This run uses the IHP SG13G2 PDK with a modified .lib file. The gates' delay, capacitance and power values were changed, so the results differ from those of the original IHP SG13G2. The other PDK files (.lef, .gds, wire RC) are unchanged.

--- src/rtl/isa_pkg.sv ---
// Shared ISA definitions for the decode/sequencer: word geometry, opcode map,
// opcode classes and sequencer FSM states.
package isa_pkg;

    localparam int WORD_W = 20;
    localparam int REG_AW = 4;
    localparam int OPC_W  = 5;

    // Only the flow opcodes and the first code of each range are named;
    // the remaining codes are identified by their range.
    typedef enum logic [OPC_W-1:0] {
        OP_TRAP     = 5'h00,
        OP_NOP      = 5'h01,
        OP_JMP      = 5'h02,
        OP_JMPZ     = 5'h03,
        OP_JMPS     = 5'h04,
        OP_JMPZS    = 5'h05,
        OP_STATUS_LO = 5'h06,
        OP_LOGIC_LO = 5'h08,
        OP_SHIFT_LO = 5'h0C,
        OP_ARITH_LO = 5'h11,
        OP_CMP_LO   = 5'h17,
        OP_ILLEGAL_LO = 5'h1C
    } opcode_e;

    typedef enum logic [2:0] {
        CLS_FLOW,
        CLS_STATUS,
        CLS_LOGIC,
        CLS_SHIFT,
        CLS_ARITH,
        CLS_CMP,
        CLS_ILLEGAL
    } opclass_e;

    typedef enum logic [2:0] {
        ST_IDLE,
        ST_FETCH,
        ST_DECODE,
        ST_TARGET,
        ST_ISSUE,
        ST_WAIT,
        ST_TRAP
    } state_e;

    function automatic logic jump_taken(input logic [OPC_W-1:0] op,
                                        input logic zero,
                                        input logic sign);
        logic taken;
        taken = 1'b0;
        case (op)
            OP_JMP:   taken = 1'b1;
            OP_JMPZ:  taken = zero;
            OP_JMPS:  taken = sign;
            OP_JMPZS: taken = zero && sign;
            default:  taken = 1'b0;
        endcase
        return taken;
    endfunction

endpackage

--- src/rtl/decode_seq_if.sv ---
// Bus bundle between the sequencer and its instruction memory, ALU and flags.
// The sequencer uses the master modport; the environment uses slave.
interface decode_seq_if;

    logic                        imem_req;
    logic [isa_pkg::WORD_W-1:0]  imem_addr;
    logic                        imem_ack;
    logic [isa_pkg::WORD_W-1:0]  imem_rdata;
    logic [isa_pkg::OPC_W-1:0]   alu_op;
    logic                        alu_mode;
    logic [isa_pkg::REG_AW-1:0]  rd_addr;
    logic [isa_pkg::REG_AW-1:0]  rs_addr;
    logic                        alu_valid;
    logic                        alu_done;
    logic                        flag_zero;
    logic                        flag_sign;
    logic [isa_pkg::WORD_W-1:0]  pc;
    logic                        trap;

    modport master (
        output imem_req, imem_addr, alu_op, alu_mode, rd_addr, rs_addr,
               alu_valid, pc, trap,
        input  imem_ack, imem_rdata, alu_done, flag_zero, flag_sign
    );

    modport slave (
        input  imem_req, imem_addr, alu_op, alu_mode, rd_addr, rs_addr,
               alu_valid, pc, trap,
        output imem_ack, imem_rdata, alu_done, flag_zero, flag_sign
    );

endinterface

--- src/rtl/decode_seq_op_classify.sv ---
// Pure combinational opcode classifier: maps a 5-bit opcode onto its
// functional class and flags the four jump opcodes.
module op_classify
    import isa_pkg::*;
(
    input  logic [OPC_W-1:0] opcode_i,
    output opclass_e         opclass_o,
    output logic             is_jump_o
);

    always_comb begin
        opclass_o = CLS_ILLEGAL;
        is_jump_o = 1'b0;
        if (opcode_i <= OP_JMPZS) begin
            opclass_o = CLS_FLOW;
            is_jump_o = (opcode_i >= OP_JMP);
        end else if (opcode_i < OP_LOGIC_LO) begin
            opclass_o = CLS_STATUS;
        end else if (opcode_i < OP_SHIFT_LO) begin
            opclass_o = CLS_LOGIC;
        end else if (opcode_i < OP_ARITH_LO) begin
            opclass_o = CLS_SHIFT;
        end else if (opcode_i < OP_CMP_LO) begin
            opclass_o = CLS_ARITH;
        end else if (opcode_i < OP_ILLEGAL_LO) begin
            opclass_o = CLS_CMP;
        end
    end

endmodule

--- src/rtl/decode_seq.sv ---
// Instruction fetch/decode sequencer: fetches words, resolves jumps and issues
// ALU operations. Define ILLEGAL_OPCODE_TRAP_EN to trap on opcodes 0x1C-0x1F.
module decode_seq
    import isa_pkg::*;
(
    input  logic          clk,
    input  logic          rst_n,
    decode_seq_if.master  bus
);

    state_e              state_q, state_d;
    logic [WORD_W-1:0]   pc_q, pc_d;
    logic [WORD_W-1:0]   instr_q, instr_d;
    logic [WORD_W-1:0]   pcNext;
    logic [OPC_W-1:0]    opcode;
    opclass_e            opClass;
    logic                isJump;
    logic                fetchReq;
    logic                aluValid;
    logic                unusedLowBits;

    assign opcode        = instr_q[19:15];
    assign pcNext        = pc_q + 20'd1;
    assign unusedLowBits = ^instr_q[5:0];

    op_classify u_op_classify (
        .opcode_i  (opcode),
        .opclass_o (opClass),
        .is_jump_o (isJump)
    );

    always_ff @(posedge clk or negedge rst_n) begin
        if (!rst_n) begin
            state_q <= ST_IDLE;
            pc_q    <= '0;
            instr_q <= '0;
        end else begin
            state_q <= state_d;
            pc_q    <= pc_d;
            instr_q <= instr_d;
        end
    end

    // imem_ack is only looked at in FETCH/TARGET and alu_done only in WAIT,
    // so stray pulses elsewhere fall through the default hold.
    always_comb begin
        state_d  = state_q;
        pc_d     = pc_q;
        instr_d  = instr_q;
        fetchReq = 1'b0;
        aluValid = 1'b0;
        case (state_q)
            ST_IDLE: begin
                state_d = ST_FETCH;
            end
            ST_FETCH: begin
                fetchReq = 1'b1;
                if (bus.imem_ack) begin
                    instr_d = bus.imem_rdata;
                    pc_d    = pcNext;
                    state_d = ST_DECODE;
                end
            end
            ST_DECODE: begin
                case (opClass)
                    CLS_FLOW: begin
                        if (opcode == OP_TRAP) begin
                            state_d = ST_TRAP;
                        end else if (isJump) begin
                            state_d = ST_TARGET;
                        end else begin
                            state_d = ST_FETCH;
                        end
                    end
                    CLS_ILLEGAL: begin
`ifdef ILLEGAL_OPCODE_TRAP_EN
                        state_d = ST_TRAP;
`else
                        state_d = ST_FETCH;
`endif
                    end
                    default: state_d = ST_ISSUE;
                endcase
            end
            ST_TARGET: begin
                fetchReq = 1'b1;
                if (bus.imem_ack) begin
                    pc_d    = jump_taken(opcode, bus.flag_zero, bus.flag_sign)
                              ? bus.imem_rdata : pcNext;
                    state_d = ST_FETCH;
                end
            end
            ST_ISSUE: begin
                aluValid = 1'b1;
                state_d  = ST_WAIT;
            end
            ST_WAIT: begin
                if (bus.alu_done) begin
                    state_d = ST_FETCH;
                end
            end
            ST_TRAP: begin
                state_d = ST_TRAP;
            end
            default: begin
                state_d = ST_IDLE;
            end
        endcase
    end

    // ALU fields come straight from the latched word, which only changes in
    // FETCH, so they hold steady from ISSUE through WAIT.
    assign bus.imem_req  = fetchReq;
    assign bus.imem_addr = fetchReq ? pc_q : '0;
    assign bus.alu_valid = aluValid;
    assign bus.alu_op    = instr_q[19:15];
    assign bus.alu_mode  = instr_q[14];
    assign bus.rd_addr   = instr_q[13:10];
    assign bus.rs_addr   = instr_q[9:6];
    assign bus.pc        = pc_q;
    assign bus.trap      = (state_q == ST_TRAP);

endmodule

--- src/flat_wrapper.sv ---
// flat-port wrapper written by rule: the top's interface ports become plain ports
module decode_seq_flat import isa_pkg::*;
  (clk, rst_n, bus_imem_req, bus_imem_addr, bus_alu_op, bus_alu_mode, bus_rd_addr, bus_rs_addr, bus_alu_valid, bus_pc, bus_trap, bus_imem_ack, bus_imem_rdata, bus_alu_done, bus_flag_zero, bus_flag_sign);
  decode_seq_if bus_i ();
  input  logic clk;
  input  logic rst_n;
  output wire logic [$bits(bus_i.imem_req)-1:0] bus_imem_req;
  output wire logic [$bits(bus_i.imem_addr)-1:0] bus_imem_addr;
  output wire logic [$bits(bus_i.alu_op)-1:0] bus_alu_op;
  output wire logic [$bits(bus_i.alu_mode)-1:0] bus_alu_mode;
  output wire logic [$bits(bus_i.rd_addr)-1:0] bus_rd_addr;
  output wire logic [$bits(bus_i.rs_addr)-1:0] bus_rs_addr;
  output wire logic [$bits(bus_i.alu_valid)-1:0] bus_alu_valid;
  output wire logic [$bits(bus_i.pc)-1:0] bus_pc;
  output wire logic [$bits(bus_i.trap)-1:0] bus_trap;
  input wire logic [$bits(bus_i.imem_ack)-1:0] bus_imem_ack;
  input wire logic [$bits(bus_i.imem_rdata)-1:0] bus_imem_rdata;
  input wire logic [$bits(bus_i.alu_done)-1:0] bus_alu_done;
  input wire logic [$bits(bus_i.flag_zero)-1:0] bus_flag_zero;
  input wire logic [$bits(bus_i.flag_sign)-1:0] bus_flag_sign;
  assign bus_imem_req = bus_i.imem_req;
  assign bus_imem_addr = bus_i.imem_addr;
  assign bus_alu_op = bus_i.alu_op;
  assign bus_alu_mode = bus_i.alu_mode;
  assign bus_rd_addr = bus_i.rd_addr;
  assign bus_rs_addr = bus_i.rs_addr;
  assign bus_alu_valid = bus_i.alu_valid;
  assign bus_pc = bus_i.pc;
  assign bus_trap = bus_i.trap;
  assign bus_i.imem_ack = bus_imem_ack;
  assign bus_i.imem_rdata = bus_imem_rdata;
  assign bus_i.alu_done = bus_alu_done;
  assign bus_i.flag_zero = bus_flag_zero;
  assign bus_i.flag_sign = bus_flag_sign;
  decode_seq u_core (.clk(clk), .rst_n(rst_n), .bus(bus_i));
endmodule
--- config.mk ---
export PLATFORM = ihp-sg13g2
export DESIGN_NAME = decode_seq_flat
export DESIGN_NICKNAME = d
export VERILOG_FILES = /design/src/rtl/isa_pkg.sv /design/src/rtl/decode_seq_if.sv /design/src/rtl/decode_seq_op_classify.sv /design/src/rtl/decode_seq.sv /design/src/flat_wrapper.sv
export SDC_FILE = /design/constraint.sdc
export NUM_CORES = 1
export LEC_CHECK = 0
export BUFFER_PORTS_ARGS = -buffer_cell sg13g2_buf_4
export CORE_ASPECT_RATIO = 1.1
export CORE_MARGIN = 20
export CORE_UTILIZATION = 30
export DETAILED_ROUTE_END_ITERATION = 10
export LIB_FILES = /design/modified/sg13g2_stdcell_typ_1p20V_25C.lib
export PLACE_DENSITY = 0.64
export SLEW_MARGIN = 5
export SYNTH_ARGS = -nofsm -noshare
export SYNTH_HDL_FRONTEND = slang
export SYNTH_HIERARCHICAL = 1
export SYNTH_SLANG_ARGS = --single-unit
export TNS_END_PERCENT = 50
--- constraint.sdc ---
create_clock -name clk -period 1.46 [get_ports clk]
set_clock_uncertainty 0.05 [all_clocks]
set_input_delay 0.438 -clock clk [delete_from_list [all_inputs] [get_ports clk]]
set_output_delay 0.438 -clock clk [all_outputs]
set_load 0.02 [all_outputs]
--- ihp-sg13g2_excerpts/config.mk ---
# From ihp-sg13g2/config.mk (excerpt)
# The design's config.mk overrides what is set with ?=.
export DONT_USE_CELLS += \
sg13g2_lgcp_1 \
sg13g2_sighold \
sg13g2_slgcp_1 \
sg13g2_dfrbp_2
export IO_PLACER_V ?= Metal2
export IO_PLACER_H ?= Metal3
export MIN_ROUTING_LAYER    ?= Metal2
export MAX_ROUTING_LAYER    ?= Metal5
--- ihp-sg13g2_excerpts/tech.lef ---
# From ihp-sg13g2/lef/sg13g2_tech.lef (excerpt)
LAYER Metal1
  TYPE ROUTING ;
  DIRECTION HORIZONTAL ;
  PITCH 0.42 ;
  WIDTH 0.16 ;
END Metal1
LAYER Metal2
  TYPE ROUTING ;
  DIRECTION VERTICAL ;
  PITCH 0.48 ;
  WIDTH 0.20 ;
END Metal2
LAYER Metal3
  TYPE ROUTING ;
  DIRECTION HORIZONTAL ;
  PITCH 0.42 ;
  WIDTH 0.20 ;
END Metal3
LAYER Metal4
  TYPE ROUTING ;
  DIRECTION VERTICAL ;
  PITCH 0.48 ;
  WIDTH 0.20 ;
END Metal4
LAYER Metal5
  TYPE ROUTING ;
  DIRECTION HORIZONTAL ;
  PITCH 0.42 ;
  WIDTH 0.20 ;
END Metal5
# From ihp-sg13g2/lef/sg13g2_stdcell.lef (excerpt)
SITE CoreSite
  CLASS CORE ;
  SIZE 0.48 BY 3.78 ;
END CoreSite
--- ihp-sg13g2_excerpts/setRC.tcl ---
# From ihp-sg13g2/setRC.tcl (excerpt)
# Resistance in kohm and capacitance in pF, per um of wire. Final timing uses extracted values instead.
set_layer_rc -layer Metal2 -resistance 2.53519E-03 -capacitance 1.69121E-04
set_layer_rc -layer Metal3 -resistance 1.54329E-03 -capacitance 1.82832E-04
set_layer_rc -layer Metal4 -resistance 6.31424E-04 -capacitance 1.66454E-04
set_layer_rc -layer Metal5 -resistance 6.84051E-04 -capacitance 8.57431E-05
set_wire_rc -signal -resistance 2.07259E-03 -capacitance 1.73072E-04
set_wire_rc -clock -resistance 2.48603E-03 -capacitance 1.44812E-04
--- ihp-sg13g2_excerpts/modified/cells.lib ---
/* Modified .lib (not the original IHP SG13G2 values) */
/* An excerpt, not the whole library; the values are the modified ones that the flow read. Cells:
   for some kinds of gate, the type with the most total area after synthesis of run 1. Some cells of
   the worst setup path after layout of run 1 are included. Delay tables are given for some arcs of
   that path, cut to the rows and columns near its slews and loads. The other tables are samples,
   cut to their first index points. Other cells, attributes and tables are omitted. */
/* /design/modified/sg13g2_stdcell_typ_1p20V_25C.lib (modified) */
library (sg13g2_stdcell_typ_1p20V_25C) {
  delay_model : table_lookup;
  capacitive_load_unit (1,pf);
  leakage_power_unit : "1pW";
  time_unit : "1ns";
  voltage_unit : "1V";
  input_threshold_pct_fall : 50;
  input_threshold_pct_rise : 50;
  nom_voltage : 1.2;
  output_threshold_pct_fall : 50;
  output_threshold_pct_rise : 50;
  slew_lower_threshold_pct_fall : 20;
  slew_lower_threshold_pct_rise : 20;
  slew_upper_threshold_pct_fall : 80;
  slew_upper_threshold_pct_rise : 80;
  power_lut_template (POWER_7x7ds1) {
    variable_1 : input_transition_time;
    variable_2 : total_output_net_capacitance;
  }
  lu_table_template (TIMING_DELAY_7x7ds1) {
    variable_1 : input_net_transition;
    variable_2 : total_output_net_capacitance;
  }
  power_lut_template (passive_POWER_7x1ds1) {
    variable_1 : input_transition_time;
  }
  cell (sg13g2_a22oi_1) {
    area : 10.8486;
    cell_leakage_power : 111.092;
    pin (Y) {
      direction : "output";
      function : "!((A1*A2)+(B1*B2))";
      timing () {
        related_pin : "A1";
        timing_sense : negative_unate;
        timing_type : combinational;
        cell_rise (TIMING_DELAY_7x7ds1) {
          index_1 ("0.0186, 0.0966, 0.174");
          index_2 ("0.001, 0.0234");
          values ( \
            "0.041638, 0.142873", \
            "0.0631616, 0.168519", \
            "0.0759609, 0.189866" \
          );
        }
      }
    }
    pin (A1) {
      direction : "input";
      capacitance : 0.00251392;
    }
    pin (A2) {
      direction : "input";
      capacitance : 0.00250751;
    }
    pin (B1) {
      direction : "input";
      capacitance : 0.00246067;
    }
    pin (B2) {
      direction : "input";
      capacitance : 0.00244247;
    }
  }
  cell (sg13g2_and2_1) {
    area : 9.072;
    cell_leakage_power : 115.592;
    pin (X) {
      direction : "output";
      function : "(A*B)";
      timing () {
        related_pin : "B";
        timing_sense : positive_unate;
        timing_type : combinational;
        cell_rise (TIMING_DELAY_7x7ds1) {
          index_1 ("0.0186, 0.0966, 0.174");
          index_2 ("0.001, 0.0234, 0.039");
          values ( \
            "0.0751163, 0.148089, 0.194295", \
            "0.107889, 0.181699, 0.227964", \
            "0.130232, 0.205311, 0.251637" \
          );
        }
      }
    }
    pin (A) {
      direction : "input";
      capacitance : 0.0022883;
    }
    pin (B) {
      direction : "input";
      capacitance : 0.00228251;
    }
  }
  cell (sg13g2_buf_4) {
    area : 14.5152;
    pin (X) {
      direction : "output";
      function : "A";
      timing () {
        related_pin : "A";
        timing_sense : positive_unate;
        timing_type : combinational;
        cell_rise (TIMING_DELAY_7x7ds1) {
          index_1 ("0.0186, 0.0966");
          index_2 ("0.001, 0.0936");
          values ( \
            "0.094956, 0.196272", \
            "0.150833, 0.253734" \
          );
        }
      }
    }
    pin (A) {
      direction : "input";
      capacitance : 0.00348002;
    }
  }
  cell (sg13g2_buf_8) {
    area : 23.5872;
    cell_leakage_power : 554.152;
    pin (X) {
      direction : "output";
      function : "A";
      timing () {
        related_pin : "A";
        timing_sense : positive_unate;
        timing_type : combinational;
        cell_rise (TIMING_DELAY_7x7ds1) {
          index_1 ("0.0966, 0.174, 0.3294");
          index_2 ("0.001, 0.1872");
          values ( \
            "0.125529, 0.224711", \
            "0.15849, 0.260303", \
            "0.206151, 0.313945" \
          );
        }
      }
    }
    pin (A) {
      direction : "input";
      capacitance : 0.00805183;
    }
  }
  cell (sg13g2_dfrbpq_1) {
    area : 48.9888;
    cell_leakage_power : 592.199;
    pin (Q) {
      direction : "output";
      function : "IQ";
    }
    pin (CLK) {
      direction : "input";
      capacitance : 0.00293586;
      internal_power () {
        rise_power (passive_POWER_7x1ds1) {
          index_1 ("0.0186, 0.0966, 0.174");
          values ( \
            "0.0115991, 0.0111935, 0.0112212" \
          );
        }
      }
    }
    pin (D) {
      direction : "input";
      capacitance : 0.0015048;
    }
    pin (RESET_B) {
      direction : "input";
      capacitance : 0.00539186;
    }
    ff (IQ,IQN) {
      clear : "RESET_B'";
      clocked_on : "CLK";
      next_state : "D";
    }
  }
  cell (sg13g2_dfrbpq_2) {
    area : 50.8032;
    pin (Q) {
      direction : "output";
      function : "IQ";
      timing () {
        related_pin : "CLK";
        timing_sense : non_unate;
        timing_type : rising_edge;
        cell_fall (TIMING_DELAY_7x7ds1) {
          index_1 ("0.0186, 0.0966");
          index_2 ("0.001, 0.0468");
          values ( \
            "0.158456, 0.217711", \
            "0.194154, 0.25334" \
          );
        }
      }
    }
    pin (CLK) {
      direction : "input";
      capacitance : 0.0029458;
    }
    pin (D) {
      direction : "input";
      capacitance : 0.00150868;
    }
    pin (RESET_B) {
      direction : "input";
      capacitance : 0.00543856;
    }
    ff (IQ,IQN) {
      clear : "RESET_B'";
      clocked_on : "CLK";
      next_state : "D";
    }
  }
  cell (sg13g2_inv_1) {
    area : 5.4432;
    cell_leakage_power : 37.1719;
    pin (Y) {
      direction : "output";
      function : "!(A)";
    }
    pin (A) {
      direction : "input";
      capacitance : 0.00240866;
    }
  }
  cell (sg13g2_inv_2) {
    area : 7.2576;
    pin (Y) {
      direction : "output";
      function : "!(A)";
      timing () {
        related_pin : "A";
        timing_sense : negative_unate;
        timing_type : combinational;
        cell_rise (TIMING_DELAY_7x7ds1) {
          index_1 ("0.0186, 0.0966, 0.174");
          index_2 ("0.001, 0.0468");
          values ( \
            "0.0225311, 0.106221", \
            "0.042416, 0.159662", \
            "0.0520714, 0.201732" \
          );
        }
      }
    }
    pin (A) {
      direction : "input";
      capacitance : 0.0047669;
    }
  }
  cell (sg13g2_inv_4) {
    area : 10.8864;
    pin (Y) {
      direction : "output";
      function : "!(A)";
      timing () {
        related_pin : "A";
        timing_sense : negative_unate;
        timing_type : combinational;
        cell_rise (TIMING_DELAY_7x7ds1) {
          index_1 ("0.0186, 0.0966");
          index_2 ("0.001, 0.0936");
          values ( \
            "0.0210546, 0.106356", \
            "0.0391432, 0.159798" \
          );
        }
      }
    }
    pin (A) {
      direction : "input";
      capacitance : 0.00942572;
    }
  }
  cell (sg13g2_mux2_1) {
    area : 18.144;
    cell_leakage_power : 160.12;
    pin (X) {
      direction : "output";
      function : "(!S*A0)+(S*A1)";
      timing () {
        related_pin : "A0";
        timing_sense : positive_unate;
        timing_type : combinational;
        cell_rise (TIMING_DELAY_7x7ds1) {
          index_1 ("0.0186, 0.0966");
          index_2 ("0.001, 0.0234, 0.039");
          values ( \
            "0.0987584, 0.187037, 0.242526", \
            "0.143152, 0.231846, 0.287456" \
          );
        }
      }
      internal_power () {
        related_pin : "S";
        rise_power (POWER_7x7ds1) {
          index_1 ("0.0186, 0.0966, 0.174");
          index_2 ("0.001, 0.0234, 0.039");
          values ( \
            "0.00726142, 0.0075659, 0.0075879", \
            "0.00718834, 0.00747738, 0.0075241", \
            "0.00716338, 0.00739578, 0.00744506" \
          );
        }
      }
    }
    pin (A0) {
      direction : "input";
      capacitance : 0.00230786;
    }
    pin (A1) {
      direction : "input";
      capacitance : 0.00239423;
    }
    pin (S) {
      direction : "input";
      capacitance : 0.00419176;
    }
  }
  cell (sg13g2_nand2_2) {
    area : 10.8864;
    pin (Y) {
      direction : "output";
      function : "!(A*B)";
      timing () {
        related_pin : "A";
        timing_sense : negative_unate;
        timing_type : combinational;
        cell_fall (TIMING_DELAY_7x7ds1) {
          index_1 ("0.0186, 0.0966");
          index_2 ("0.001, 0.0468, 0.078");
          values ( \
            "0.0283142, 0.131057, 0.198885", \
            "0.0496375, 0.173283, 0.241935" \
          );
        }
      }
    }
    pin (A) {
      direction : "input";
      capacitance : 0.00648628;
    }
    pin (B) {
      direction : "input";
      capacitance : 0.00662723;
    }
  }
  cell (sg13g2_nand3_1) {
    area : 9.072;
    cell_leakage_power : 95.0314;
    pin (Y) {
      direction : "output";
      function : "!(A*B*C)";
    }
    pin (A) {
      direction : "input";
      capacitance : 0.00334053;
    }
    pin (B) {
      direction : "input";
      capacitance : 0.00349101;
    }
    pin (C) {
      direction : "input";
      capacitance : 0.00345584;
    }
  }
  cell (sg13g2_nor2_1) {
    area : 7.2576;
    cell_leakage_power : 50.5833;
    pin (Y) {
      direction : "output";
      function : "!(A+B)";
      timing () {
        related_pin : "A";
        timing_sense : negative_unate;
        timing_type : combinational;
        cell_rise (TIMING_DELAY_7x7ds1) {
          index_1 ("0.0186, 0.0966");
          index_2 ("0.001, 0.0234");
          values ( \
            "0.0545323, 0.224792", \
            "0.0852938, 0.265252" \
          );
        }
      }
      internal_power () {
        related_pin : "B";
        rise_power (POWER_7x7ds1) {
          index_1 ("0.0186, 0.0966");
          index_2 ("0.001, 0.0234, 0.039");
          values ( \
            "0.00240467, 0.00285444, 0.00285714", \
            "0.00231487, 0.00258177, 0.00262" \
          );
        }
      }
    }
    pin (A) {
      direction : "input";
      capacitance : 0.00282783;
    }
    pin (B) {
      direction : "input";
      capacitance : 0.00271473;
    }
  }
  cell (sg13g2_o21ai_1) {
    area : 9.072;
    cell_leakage_power : 84.8488;
    pin (Y) {
      direction : "output";
      function : "!((A1+A2)*B1)";
      timing () {
        related_pin : "A1";
        timing_sense : negative_unate;
        timing_type : combinational;
        cell_rise (TIMING_DELAY_7x7ds1) {
          index_1 ("0.0186, 0.0966, 0.174");
          index_2 ("0.001, 0.0234, 0.039");
          values ( \
            "0.0561469, 0.187847, 0.278027", \
            "0.0800926, 0.215067, 0.305484", \
            "0.0956626, 0.238363, 0.329111" \
          );
        }
      }
    }
    pin (A1) {
      direction : "input";
      capacitance : 0.00306811;
    }
    pin (A2) {
      direction : "input";
      capacitance : 0.00303995;
    }
    pin (B1) {
      direction : "input";
      capacitance : 0.00292076;
    }
  }
  cell (sg13g2_or4_1) {
    area : 14.5152;
    cell_leakage_power : 111.698;
    pin (X) {
      direction : "output";
      function : "(A+B+C+D)";
      timing () {
        related_pin : "A";
        timing_sense : positive_unate;
        timing_type : combinational;
        cell_rise (TIMING_DELAY_7x7ds1) {
          index_1 ("0.0186, 0.0966");
          index_2 ("0.001, 0.0234");
          values ( \
            "0.058093, 0.117984", \
            "0.0951418, 0.154901" \
          );
        }
      }
    }
    pin (A) {
      direction : "input";
      capacitance : 0.00248434;
    }
    pin (B) {
      direction : "input";
      capacitance : 0.00239726;
    }
    pin (C) {
      direction : "input";
      capacitance : 0.00236581;
    }
    pin (D) {
      direction : "input";
      capacitance : 0.002287;
    }
  }
  cell (sg13g2_xnor2_1) {
    area : 14.5152;
    cell_leakage_power : 144.128;
    pin (Y) {
      direction : "output";
      function : "!(A^B)";
      timing () {
        related_pin : "A";
        timing_sense : non_unate;
        timing_type : combinational;
        cell_rise (TIMING_DELAY_7x7ds1) {
          index_1 ("0.0186, 0.0966");
          index_2 ("0.001, 0.0234");
          values ( \
            "0.0516763, 0.177094", \
            "0.0778409, 0.207654" \
          );
        }
      }
    }
    pin (A) {
      direction : "input";
      capacitance : 0.00562179;
    }
    pin (B) {
      direction : "input";
      capacitance : 0.00508831;
    }
  }
}
# results with the modified .lib
Cells and area after synthesis of run 1, for the excerpt's cell types
{"cell_type": "dfrbpq_1", "n": 37, "area_um2": 1812.6}
{"cell_type": "mux2_1", "n": 25, "area_um2": 453.6}
{"cell_type": "nor2_1", "n": 27, "area_um2": 196.0}
{"cell_type": "o21ai_1", "n": 18, "area_um2": 163.3}
{"cell_type": "inv_1", "n": 28, "area_um2": 152.4}
{"cell_type": "and2_1", "n": 15, "area_um2": 136.1}
{"cell_type": "a22oi_1", "n": 11, "area_um2": 119.3}
{"cell_type": "nand3_1", "n": 10, "area_um2": 90.7}
{"cell_type": "buf_8", "n": 3, "area_um2": 70.8}
{"cell_type": "or4_1", "n": 4, "area_um2": 58.1}
{"cell_type": "buf_4", "n": 3, "area_um2": 43.5}
{"cell_type": "nand2_2", "n": 2, "area_um2": 21.8}
{"cell_type": "xnor2_1", "n": 1, "area_um2": 14.5}
{"cell_type": "inv_4", "n": 1, "area_um2": 10.9}
{"cell_type": "inv_2", "n": 1, "area_um2": 7.3}
{"cell_type": "types not in the excerpt (19)", "n": 76, "area_um2": 821.9}
{"cell_type": "all cells", "n": 262, "area_um2": 4172.7}

Worst setup path after layout of run 1, arc by arc
Loads are pin plus wire capacitance. Wire resistance can move a delay away from a plain table lookup.
{"block": "layout_launch", "path_type": "flip-flop to output port", "launch_clk_at_ns": 0.3135}
{"cell_type": "dfrbpq_2", "pins": "CLK->Q", "edge_in_out": "rise->fall", "input_wire_delay_ns": 0.0000, "in_slew_ns": 0.0551, "fanout": 2, "load_cap_pF": 0.0139, "arc_delay_ns": 0.1918}
{"cell_type": "inv_4", "pins": "A->Y", "edge_in_out": "fall->rise", "input_wire_delay_ns": 0.0001, "in_slew_ns": 0.0327, "fanout": 2, "load_cap_pF": 0.0096, "arc_delay_ns": 0.0328}
{"cell_type": "nand2_2", "pins": "A->Y", "edge_in_out": "rise->fall", "input_wire_delay_ns": 0.0000, "in_slew_ns": 0.0247, "fanout": 3, "load_cap_pF": 0.0170, "arc_delay_ns": 0.0664}
{"cell_type": "inv_2", "pins": "A->Y", "edge_in_out": "fall->rise", "input_wire_delay_ns": 0.0001, "in_slew_ns": 0.0634, "fanout": 5, "load_cap_pF": 0.0350, "arc_delay_ns": 0.1102}
{"cell_type": "buf_8", "pins": "A->X", "edge_in_out": "rise->rise", "input_wire_delay_ns": 0.0002, "in_slew_ns": 0.1064, "fanout": 5, "load_cap_pF": 0.0225, "arc_delay_ns": 0.1411}
{"cell_type": "and2_1", "pins": "B->X", "edge_in_out": "rise->rise", "input_wire_delay_ns": 0.0006, "in_slew_ns": 0.0379, "fanout": 1, "load_cap_pF": 0.0054, "arc_delay_ns": 0.0974}
{"cell_type": "buf_4", "pins": "A->X", "edge_in_out": "rise->rise", "input_wire_delay_ns": 0.0001, "in_slew_ns": 0.0384, "fanout": 1, "load_cap_pF": 0.0231, "arc_delay_ns": 0.1333}
{"block": "layout_capture", "arrival_ns": 1.0880, "required_time_ns": 0.9720, "path_slack_ns": -0.1160}

# results with the modified .lib
==> results of run 1 <==
==> kinds of logic (layout without fill, tap and decap cells) <==
kind of cell | Yosys count | after routing | share of synthesized area [%]
buf+inv | 43 | 171 | 8.262
mux | 25 | 25 | 10.87
xor+xnor | 1 | 1 | 0.3479
flops | 37 | 37 | 43.44
simple gates | 114 | 114 | 26.57
compound gates | 42 | 42 | 10.51
==> per-stage QoR <==
| step | setup WS [ns] | util [%] | cell area (µm²) | hold WS (ns) |
|---|---|---|---|---|
| 4_1_cts | -0.1415 | 44.31 | 5995 | 0.2790 |
| 3_5_place_dp | -0.08847 | 41.64 | 5634 | 0.2535 |
| 6_report | -0.1160 | 44.68 | 6044 | 0.2913 |
| 2_1_floorplan | 0.01672 | - | 4173 | 0.2339 |
| 5_1_grt | -0.2119 | 44.68 | 6044 | 0.2775 |
| 3_3_place_gp | -0.07255 | 41.64 | 5634 | 0.2447 |
==> registers in the layout, indices dropped and copies added (netlist names) <==
name,count
u_core/bus.pc,20
u_core/instr_q,14
u_core/state_q,3
==> path summary, 6_finish.rpt <==
check,slack (ns),startpoint,end,cells past startpoint
max in group asynchronous,0.64,rst_n,u_core/state_q[1],2
min reg2reg,0.29,u_core/bus.pc[6],u_core/bus.pc[6],2
max reg2reg,0.08,u_core/bus.pc[9],u_core/bus.pc[15],4
min,0.29,u_core/bus.pc[6],u_core/bus.pc[6],2
min in group asynchronous,0.49,rst_n,u_core/bus.pc[14],2
max,-0.12,u_core/state_q[2],bus_imem_addr[0],6
==> power breakdown <==
part | switching, mW | internal, mW | total, mW
Combinational | 1.45 | 1.86 | 3.31
Sequential | 0.260 | 2.01 | 2.27
Clock | 0.247 | 0.343 | 0.591
Total | 1.96 | 4.22 | 6.17
==> repair_timing <==
action / CTS / global route
setup endpoints to repair: 22 / 30
resized for setup: 22 / 9
setup buffers: 4 / 0
pin swaps: 1 / 4
==> cell type report <==
| class | count | area (µm²) | area share, % |
|---|---|---|---|
| timing repair buffer | 129 | 1814 | 30.02 |
| sequential | 37 | 1818 | 30.08 |
| clock buffer | 12 | 174.2 | 2.882 |
| inverter | 30 | 170.6 | 2.822 |
| multi-input combinational | 182 | 2067 | 34.19 |
==> layer usage <==
| layer | global-route usage (%) | vias to the layer above |
|---|---|---|
| Metal1 | - | 1214 |
| Metal2 | 14.54 | 1027 |
| Metal3 | 9.384 | 20 |
| Metal4 | 0 | 0 |
| Metal5 | 0 | - |
==> synth_stat cells, drive strengths merged (4+ instances only) <==
cell    count  area, µm²
a21oi       5      45.36
a221oi      5      72.58
a22oi      11      119.3
and2       15      136.1
and4        6      87.09
buf        13      174.2
dfrbpq     37       1813
inv        30      170.6
mux2       25      453.6
nand2      11      87.09
nand2b      4      36.29
nand3      10      90.72
nand4       7      76.20
nor2       28      206.8
nor3       14      148.8
nor4        7      97.98
o21ai      18      163.3
or4         4      58.06
==> critical path, stage by stage, from the launching register on <==
cell	delay [ns]
dfrbpq_2	0.19
inv_4	0.03
nand2_2	0.07
inv_2	0.11
buf_8	0.14
and2_1	0.10
buf_4	0.13
==> impl_metrics.env, run 1 <==
export IMPL_wl_per_cell_um=26.81
export IMPL_cts_buffers=9
export IMPL_worst_setup_path_type="flip-flop to output port"
export IMPL_maxCapViolCount=0
export IMPL_start_util_pct=30.85
export IMPL_tap_cells=0
export IMPL_dieArea_um2=24960
export IMPL_cts_sinks=37
export IMPL_syn_area_per_cell_um2=15.93
export IMPL_metal4WireLength_um=101
export IMPL_startpoint_type="flip-flop"
export IMPL_first_global_vias=2411
export IMPL_finalPower_mw=6.173
export IMPL_tns_ns=-1.738
export IMPL_synthToLayoutAreaGrowth_pct=44.83
export IMPL_n_antenna_cell=0
export IMPL_hpwl_mm=8.487
export IMPL_period_share_pct=107.9
export IMPL_drv_fanout=0
export IMPL_wirelength_mm=10.46
export IMPL_end_kind="output port"
export IMPL_syn_area_um2=4173
export IMPL_max_freq_mhz=634.5
export IMPL_syn_nets=288
export IMPL_synth_seq_area_share_pct=43.44
export IMPL_hp_class="flip-flop to flip-flop"
export IMPL_grt_setup_unrepaired="yes"
export IMPL_place_inst=374
export IMPL_layout_commonest_cell="buf_4"
export IMPL_drt_pass1_iter_count=4
export IMPL_wl_metal3_mm=4.760
export IMPL_die_height_um=163.7
export IMPL_pin_count=83
export IMPL_vias=2261
export IMPL_core_um2=13530
export IMPL_crit_arrival_ns=1.09
export IMPL_nNetsFinal=415
export IMPL_synth_ff_type="dfrbpq_1"
export IMPL_drt_iter0_drc=111
export IMPL_max_slew_margin_rel_pct=85.93
export IMPL_grt_pass1_wl_mm=15.96
export IMPL_track_usage_pct=5.815
export IMPL_rows=32
export IMPL_postRouteAntennaNets=0
export IMPL_setup_viol=22
export IMPL_drc_errors=0
export IMPL_hold_violations=0
export IMPL_leakagePower_nw=458.9
export IMPL_vias_per_cell=5.797
export IMPL_violations="setup timing"
export IMPL_clkLatencyLatePin_ns=0.32
export IMPL_final_layout_size_suffix_gt1_share_pct=35.90
export IMPL_yosysWarnings=5
export IMPL_worstPathRequired_ns=0.97
export IMPL_cts_root_buffer="buf_4"
export IMPL_routabilityCongestion=0.5573
export IMPL_status="finished, violations left"
export IMPL_nFillCells=829
export IMPL_drv_slew=0
export IMPL_path_max_fanout=5
export IMPL_io_buffers=82
export IMPL_chipWidth_um=152.5
export IMPL_clk_pin_slew_worst_paths_ns=0.06
export IMPL_syn_inst=262
export IMPL_ys_types=34
export IMPL_hold_buffers=0
export IMPL_grt_ovfl_total=0
export IMPL_grt_start_max_net_pins=9
export IMPL_top_layer="Metal4"
export IMPL_antenna_found_initial=0
export IMPL_power_per_cell_area_nw_per_um2=1021
export IMPL_final_cell_mix="buf_4 (90), dfrbpq_1 (34), inv_1 (28)"
export IMPL_cts_tree="built"
export IMPL_cts_max_level=3
export IMPL_worst_slew_pin_slew_ns=0.3527
export IMPL_synth_seq_cells=37
export IMPL_clock_path_buffers=2
export IMPL_final_setup_worst_slack_ns=-0.1160
export IMPL_metal2Wirelength_mm=5.593
export IMPL_vdd_drop_max_v=0.01288
export IMPL_finalNonFillerCells=390
export IMPL_min_period_ns=1.576
(Power assumes the default switching activity.)
==> run 2, diff against run 1 <==
==> constraint.sdc (replaced) <==
create_clock -name clk -period 1.46 [get_ports clk]
set_clock_uncertainty 0.05 [all_clocks]
set_input_delay 0.073 -clock clk [delete_from_list [all_inputs] [get_ports clk]]
set_output_delay 0.073 -clock clk [all_outputs]
set_load 0.02 [all_outputs]
# results with the modified .lib
==> run 2 against run 1 <==
The flow now finishes without violations. Critical path depth decreased by 2. Global-route usage increased by 0.19 points. Largest power group unchanged. Fmax increased by 14%.
==> impl_metrics.env, run 2 (synthesis gave the netlist of run 1 again) <==
export IMPL_drv_fanout=0
export IMPL_cts_buffers=9
export IMPL_worstPathRequired_ns=1.60
export IMPL_cellInternalPower_mw=4.015
export IMPL_cts_sinks=37
export IMPL_drt_iter0_drc=139
export IMPL_rows=32
export IMPL_hpwl_mm=8.670
export IMPL_pin_count=83
export IMPL_vias=2286
export IMPL_finalPower_mw=5.949
export IMPL_crit_arrival_ns=1.52
export IMPL_hold_violations=0
export IMPL_path_max_fanout=6
export IMPL_n_antenna_cell=0
export IMPL_holdWs_ns=0.2610
export IMPL_core_um2=13530
export IMPL_final_layout_size_suffix_gt1_share_pct=32.67
export IMPL_leakagePower_nw=449.1
export IMPL_routabilityCongestion=0.5556
export IMPL_clkLatencyLatePin_ns=0.33
export IMPL_nFillCells=817
export IMPL_layout_commonest_cell="buf_4"
export IMPL_wirelength_mm=10.85
export IMPL_drv_slew=0
export IMPL_clock_path_buffers=2
export IMPL_maxCapViolCount=0
export IMPL_chipWidth_um=152.5
export IMPL_status="completed"
export IMPL_cts_root_buffer="buf_4"
export IMPL_pwr_share_clk_pct=10.2
export IMPL_net_switching_power_mw=1.933
export IMPL_grt_ovfl_total=0
export IMPL_start_util_pct=30.85
export IMPL_power_per_cell_area_nw_per_um2=957.3
export IMPL_postRouteAntennaNets=0
export IMPL_place_ws_ns=-0.005279
export IMPL_clk_pin_slew_worst_paths_ns=0.06
export IMPL_min_period_ns=1.382
export IMPL_hp_class="flip-flop to flip-flop"
export IMPL_largest_reg_flops=20
export IMPL_combinationalPowerShare_pct=51.7
export IMPL_io_buffers=82
export IMPL_worst_setup_path_type="flip-flop to flip-flop"
export IMPL_switching_share_pct=32.50
export IMPL_startpoint_type="flip-flop"
export IMPL_drc_errors=0
export IMPL_vdd_drop_max_v=0.009763
export IMPL_seqPwrFrac_pct=38.1
export IMPL_wl_per_cell_um=26.85
export IMPL_final_setup_worst_slack_ns=0.07836
export IMPL_period_share_pct=94.63
export IMPL_grt_pass1_wl_mm=16.39
export IMPL_synthToLayoutAreaGrowth_pct=48.91
export IMPL_max_freq_mhz=723.8
export IMPL_final_cell_mix="buf_4 (97), dfrbpq_1 (37), inv_1 (28)"
export IMPL_grt_setup_unrepaired="yes"
export IMPL_grt_start_max_net_pins=9
export IMPL_max_slew_margin_rel_pct=86.19
export IMPL_vias_per_cell=5.658
export IMPL_tap_cells=0
export IMPL_cts_max_level=3
export IMPL_end_kind="flip-flop"
export IMPL_die_height_um=163.7
export IMPL_nNetsFinal=429
export IMPL_cts_tree="built"
export IMPL_antenna_found_initial=0
export IMPL_worst_slew_pin_slew_ns=0.3464
export IMPL_dieArea_um2=24960
export IMPL_track_usage_pct=6.008
export IMPL_first_global_vias=2411
export IMPL_setup_viol=0
export IMPL_drt_pass1_iter_count=4
-- run 2: changes by cell type in the layout (fill, tap and decap cells not counted), sizes merged --
cell / change
dlygate4sd3: +23
buf: -9
-- run 2: power by group through the flow --
stage / clock (mW) / sequential [mW] / combinational (mW)
CTS: 0.616 / 2.27 / 2.98
detailed placement: 0 / 2.30 / 2.87
global placement: 0 / 2.28 / 2.84
floorplan: 0 / 2.47 / 1.21
global route: 0.658 / 2.31 / 3.31
finish: 0.608 / 2.27 / 3.07
-- run 2: stage by stage --
| step | utilization [%] | cell area [µm²] | TNS (ns) | cells |
|---|---|---|---|---|
| floorplan | - | 4173 | 0 | 262 |
| global placement | 40.97 | 5543 | 0 | 367 |
| detailed placement | 41.03 | 5550 | -0.008865 | 368 |
| CTS | 45.19 | 6113 | 0 | 402 |
| global route | 45.94 | 6214 | -0.2943 | 404 |
| finish | 45.94 | 6214 | 0 | 404 |
-- run 2: per-layer routing --
metal	vias to the layer above	wire length (µm)	GRT usage (%)
Metal5	-	0	0
Metal4	0	54	0
Metal3	15	4940	9.634
Metal2	1037	5852	15.10
Metal1	1234	-	-
-- run 2: path summary, 6_finish.rpt --
check | from | endpoint | slack [ns] | depth (start not counted)
min in group asynchronous | rst_n | u_core/instr_q[11] | 0.44 | 2
worst max register to register | u_core/bus.pc[11] | u_core/bus.pc[15] | 0.08 | 4
worst min register to register | u_core/state_q[2] | u_core/state_q[2] | 0.26 | 1
max in group asynchronous | rst_n | u_core/bus.pc[6] | 0.49 | 3
worst min-delay path | u_core/state_q[2] | u_core/state_q[2] | 0.26 | 1
worst max-delay path | u_core/bus.pc[11] | u_core/bus.pc[15] | 0.08 | 4
-- run 2: layout make-up --
type	instances	area, µm²	area share [%]
Inverter	30	170.6	2.745
Timing Repair Buffer	143	2003	32.23
Clock buffer	12	174.2	2.803
Sequential cell	37	1813	29.17
Multi-Input combinational cell	182	2054	33.05
-- run 2: what timing repair did --
action / CTS / global route
endpoints found under the hold margin: 29 / 1
gates resized for setup: 7 / 17
setup endpoints to repair: 18 / 22
hold buffers: 22 / 1
pin swaps: 0 / 2
setup buffers: 0 / 1
-- run 2: worst max-delay path: stages, from the launching register on --
cell,delay [ns]
dfrbpq_1,0.24
nand4_1,0.31
nor4_1,0.34
nor3_1,0.11
nor4_1,0.20
==> run 3, diff against run 2 <==
Settings changed: CORE_UTILIZATION 30 to 37, PLACE_DENSITY 0.64 to 0.74.
# results with the modified .lib
==> run 3 against run 2 <==
Flip-flop and latch count is the same. Die area shrank 14%. Critical path depth grew 1. Setup slack is essentially flat. Global-route usage grew 0.82 points. Non-clock buffer count shrank 2. First-iteration DRC count shrank 29%. Final area shrank 1.2%. Hold slack gained 0.0055 ns. Clock power shrank 5.3%. Largest power group unchanged.
==> impl_metrics.env, run 3 (synthesis gave the netlist of run 1 again) <==
export IMPL_wl_metal3_mm=4.616
export IMPL_combinationalPowerShare_pct=50.9
export IMPL_hp_class="flip-flop to flip-flop"
export IMPL_hold_violations=0
export IMPL_core_um2=10670
export IMPL_path_cells="and3_2, nand3_1, nor3_1, and4_1, a221oi_1"
export IMPL_vdd_drop_max_v=0.01196
export IMPL_synthToLayoutAreaGrowth_pct=47.09
export IMPL_path_buf_inv=0
export IMPL_max_slew_margin_rel_pct=86.76
export IMPL_final_util_pct=57.53
export IMPL_min_period_ns=1.381
export IMPL_slowest_stage="nor3_1"
export IMPL_drt_iter0_drc=98
export IMPL_routabilityCongestion=0.5351
export IMPL_rows=28
export IMPL_grt_pass1_wl_mm=16.34
export IMPL_io_buffers=82
export IMPL_finalPower_mw=5.778
export IMPL_wl_per_cell_um=26.52
export IMPL_metal4WireLength_um=310
export IMPL_tns_ns=0
export IMPL_path_max_fanout=6
export IMPL_setup_viol=0
export IMPL_power_per_cell_area_nw_per_um2=941.3
export IMPL_wirelength_mm=10.66
export IMPL_layout_commonest_cell="buf_4"
export IMPL_nNetsFinal=427
export IMPL_maxCapViolCount=0
export IMPL_max_freq_mhz=724.0
export IMPL_grt_start_max_net_pins=9
export IMPL_antenna_found_initial=0
export IMPL_start_util_pct=39.12
export IMPL_dieArea_um2=21380
export IMPL_worstPathRequired_ns=1.61
export IMPL_period_share_pct=94.60
export IMPL_crit_arrival_ns=1.53
export IMPL_leakagePower_nw=292.2
export IMPL_final_cell_mix="buf_4 (96), dfrbpq_1 (37), inv_1 (28)"
export IMPL_pin_count=83
export IMPL_largest_reg_flops=20
export IMPL_worst_setup_path_type="flip-flop to flip-flop"
export IMPL_place_ws_ns=0.05917
export IMPL_drt_pass1_iter_count=4
export IMPL_status="completed"
export IMPL_final_setup_worst_slack_ns=0.07881
export IMPL_pwr_share_clk_pct=10.0
export IMPL_drv_fanout=0
export IMPL_cts_root_buffer="buf_4"
export IMPL_drc_errors=0
export IMPL_drv_slew=0
export IMPL_max_stage_delay_ns=0.33
export IMPL_chipWidth_um=141.3
export IMPL_tap_cells=0
export IMPL_die_height_um=151.4
export IMPL_cts_buffers=9
export IMPL_net_switching_power_mw=1.873
export IMPL_grt_ovfl_total=0
export IMPL_postRouteAntennaNets=0
export IMPL_hpwl_mm=8.596
export IMPL_place_inst=365
export IMPL_final_layout_size_suffix_gt1_share_pct=30.35
export IMPL_path_delay_family="simple AND/OR/NAND/NOR gates"
export IMPL_first_global_vias=2421
export IMPL_vias_per_cell=5.799
export IMPL_end_kind="flip-flop"
export IMPL_finalNonFillerCells=402
export IMPL_switching_share_pct=32.41
export IMPL_metal2Wirelength_mm=5.732
export IMPL_worst_slew_pin_slew_ns=0.3321
export IMPL_track_usage_pct=6.823
export IMPL_cts_max_level=3
export IMPL_clkLatencyLatePin_ns=0.31
export IMPL_clk_pin_slew_worst_paths_ns=0.06
export IMPL_cellInternalPower_mw=3.905
export IMPL_clock_path_buffers=2
export IMPL_grt_setup_unrepaired="yes"
export IMPL_seqPwrFrac_pct=39.2
export IMPL_vias=2331
export IMPL_startpoint_type="flip-flop"
export IMPL_cts_sinks=37
export IMPL_n_antenna_cell=0
export IMPL_cts_tree="built"
-- run 3: path summary, 6_finish.rpt --
check	start	to	slack, ns	depth (start not counted)
max	u_core/bus.pc[1]	u_core/bus.pc[10]	0.08	5
min	u_core/state_q[2]	u_core/state_q[2]	0.27	1
max reg2reg	u_core/bus.pc[1]	u_core/bus.pc[10]	0.08	5
min reg2reg	u_core/state_q[2]	u_core/state_q[2]	0.27	1
max in group asynchronous	rst_n	u_core/bus.pc[3]	0.50	3
min in group asynchronous	rst_n	u_core/instr_q[19]	0.46	2
-- run 3: what timing repair did --
action | 4_1_cts | 5_1_grt
endpoints found under the hold margin | 31 | 0
endpoints found under the setup margin | 8 | 22
hold buffers | 23 | 0
resized for setup | 3 | 11
pin swaps | 0 | 2
setup buffers | 0 | 2
-- run 3: power by group through the flow --
stage	sequential (mW)	combinational, mW	clock [mW]
2_1_floorplan	2.47	1.21	0
3_3_place_gp	2.27	2.76	0
3_5_place_dp	2.29	2.82	0
4_1_cts	2.27	2.89	0.592
5_1_grt	2.31	3.17	0.630
6_report	2.26	2.94	0.576
-- run 3: area by class of cell --
cell class | count | area [µm²]
inverters | 30 | 170.6
fillers | 600 | 4531
clock buffers | 12 | 174.2
multi-input cells | 182 | 2030
repair buffers | 141 | 1950
flip-flops and latches | 37 | 1813
-- run 3: per-stage QoR --
stage               cell area (µm²)  hold WS (ns)
floorplan                      4173        0.1152
detailed placement             5501        0.2534
CTS                            6060        0.2614
global placement               5501        0.2428
finish                         6138        0.2665
global route                   6138        0.2752
-- run 3: metal layers --
layer / vias up / GRT usage (%) / part of all wire (%)
Metal1: 1240 / - / -
Metal2: 1049 / 17.35 / 54
Metal3: 42 / 10.56 / 43
Metal4: 0 / 0.1062 / 2.9
Metal5: - / 0 / 0
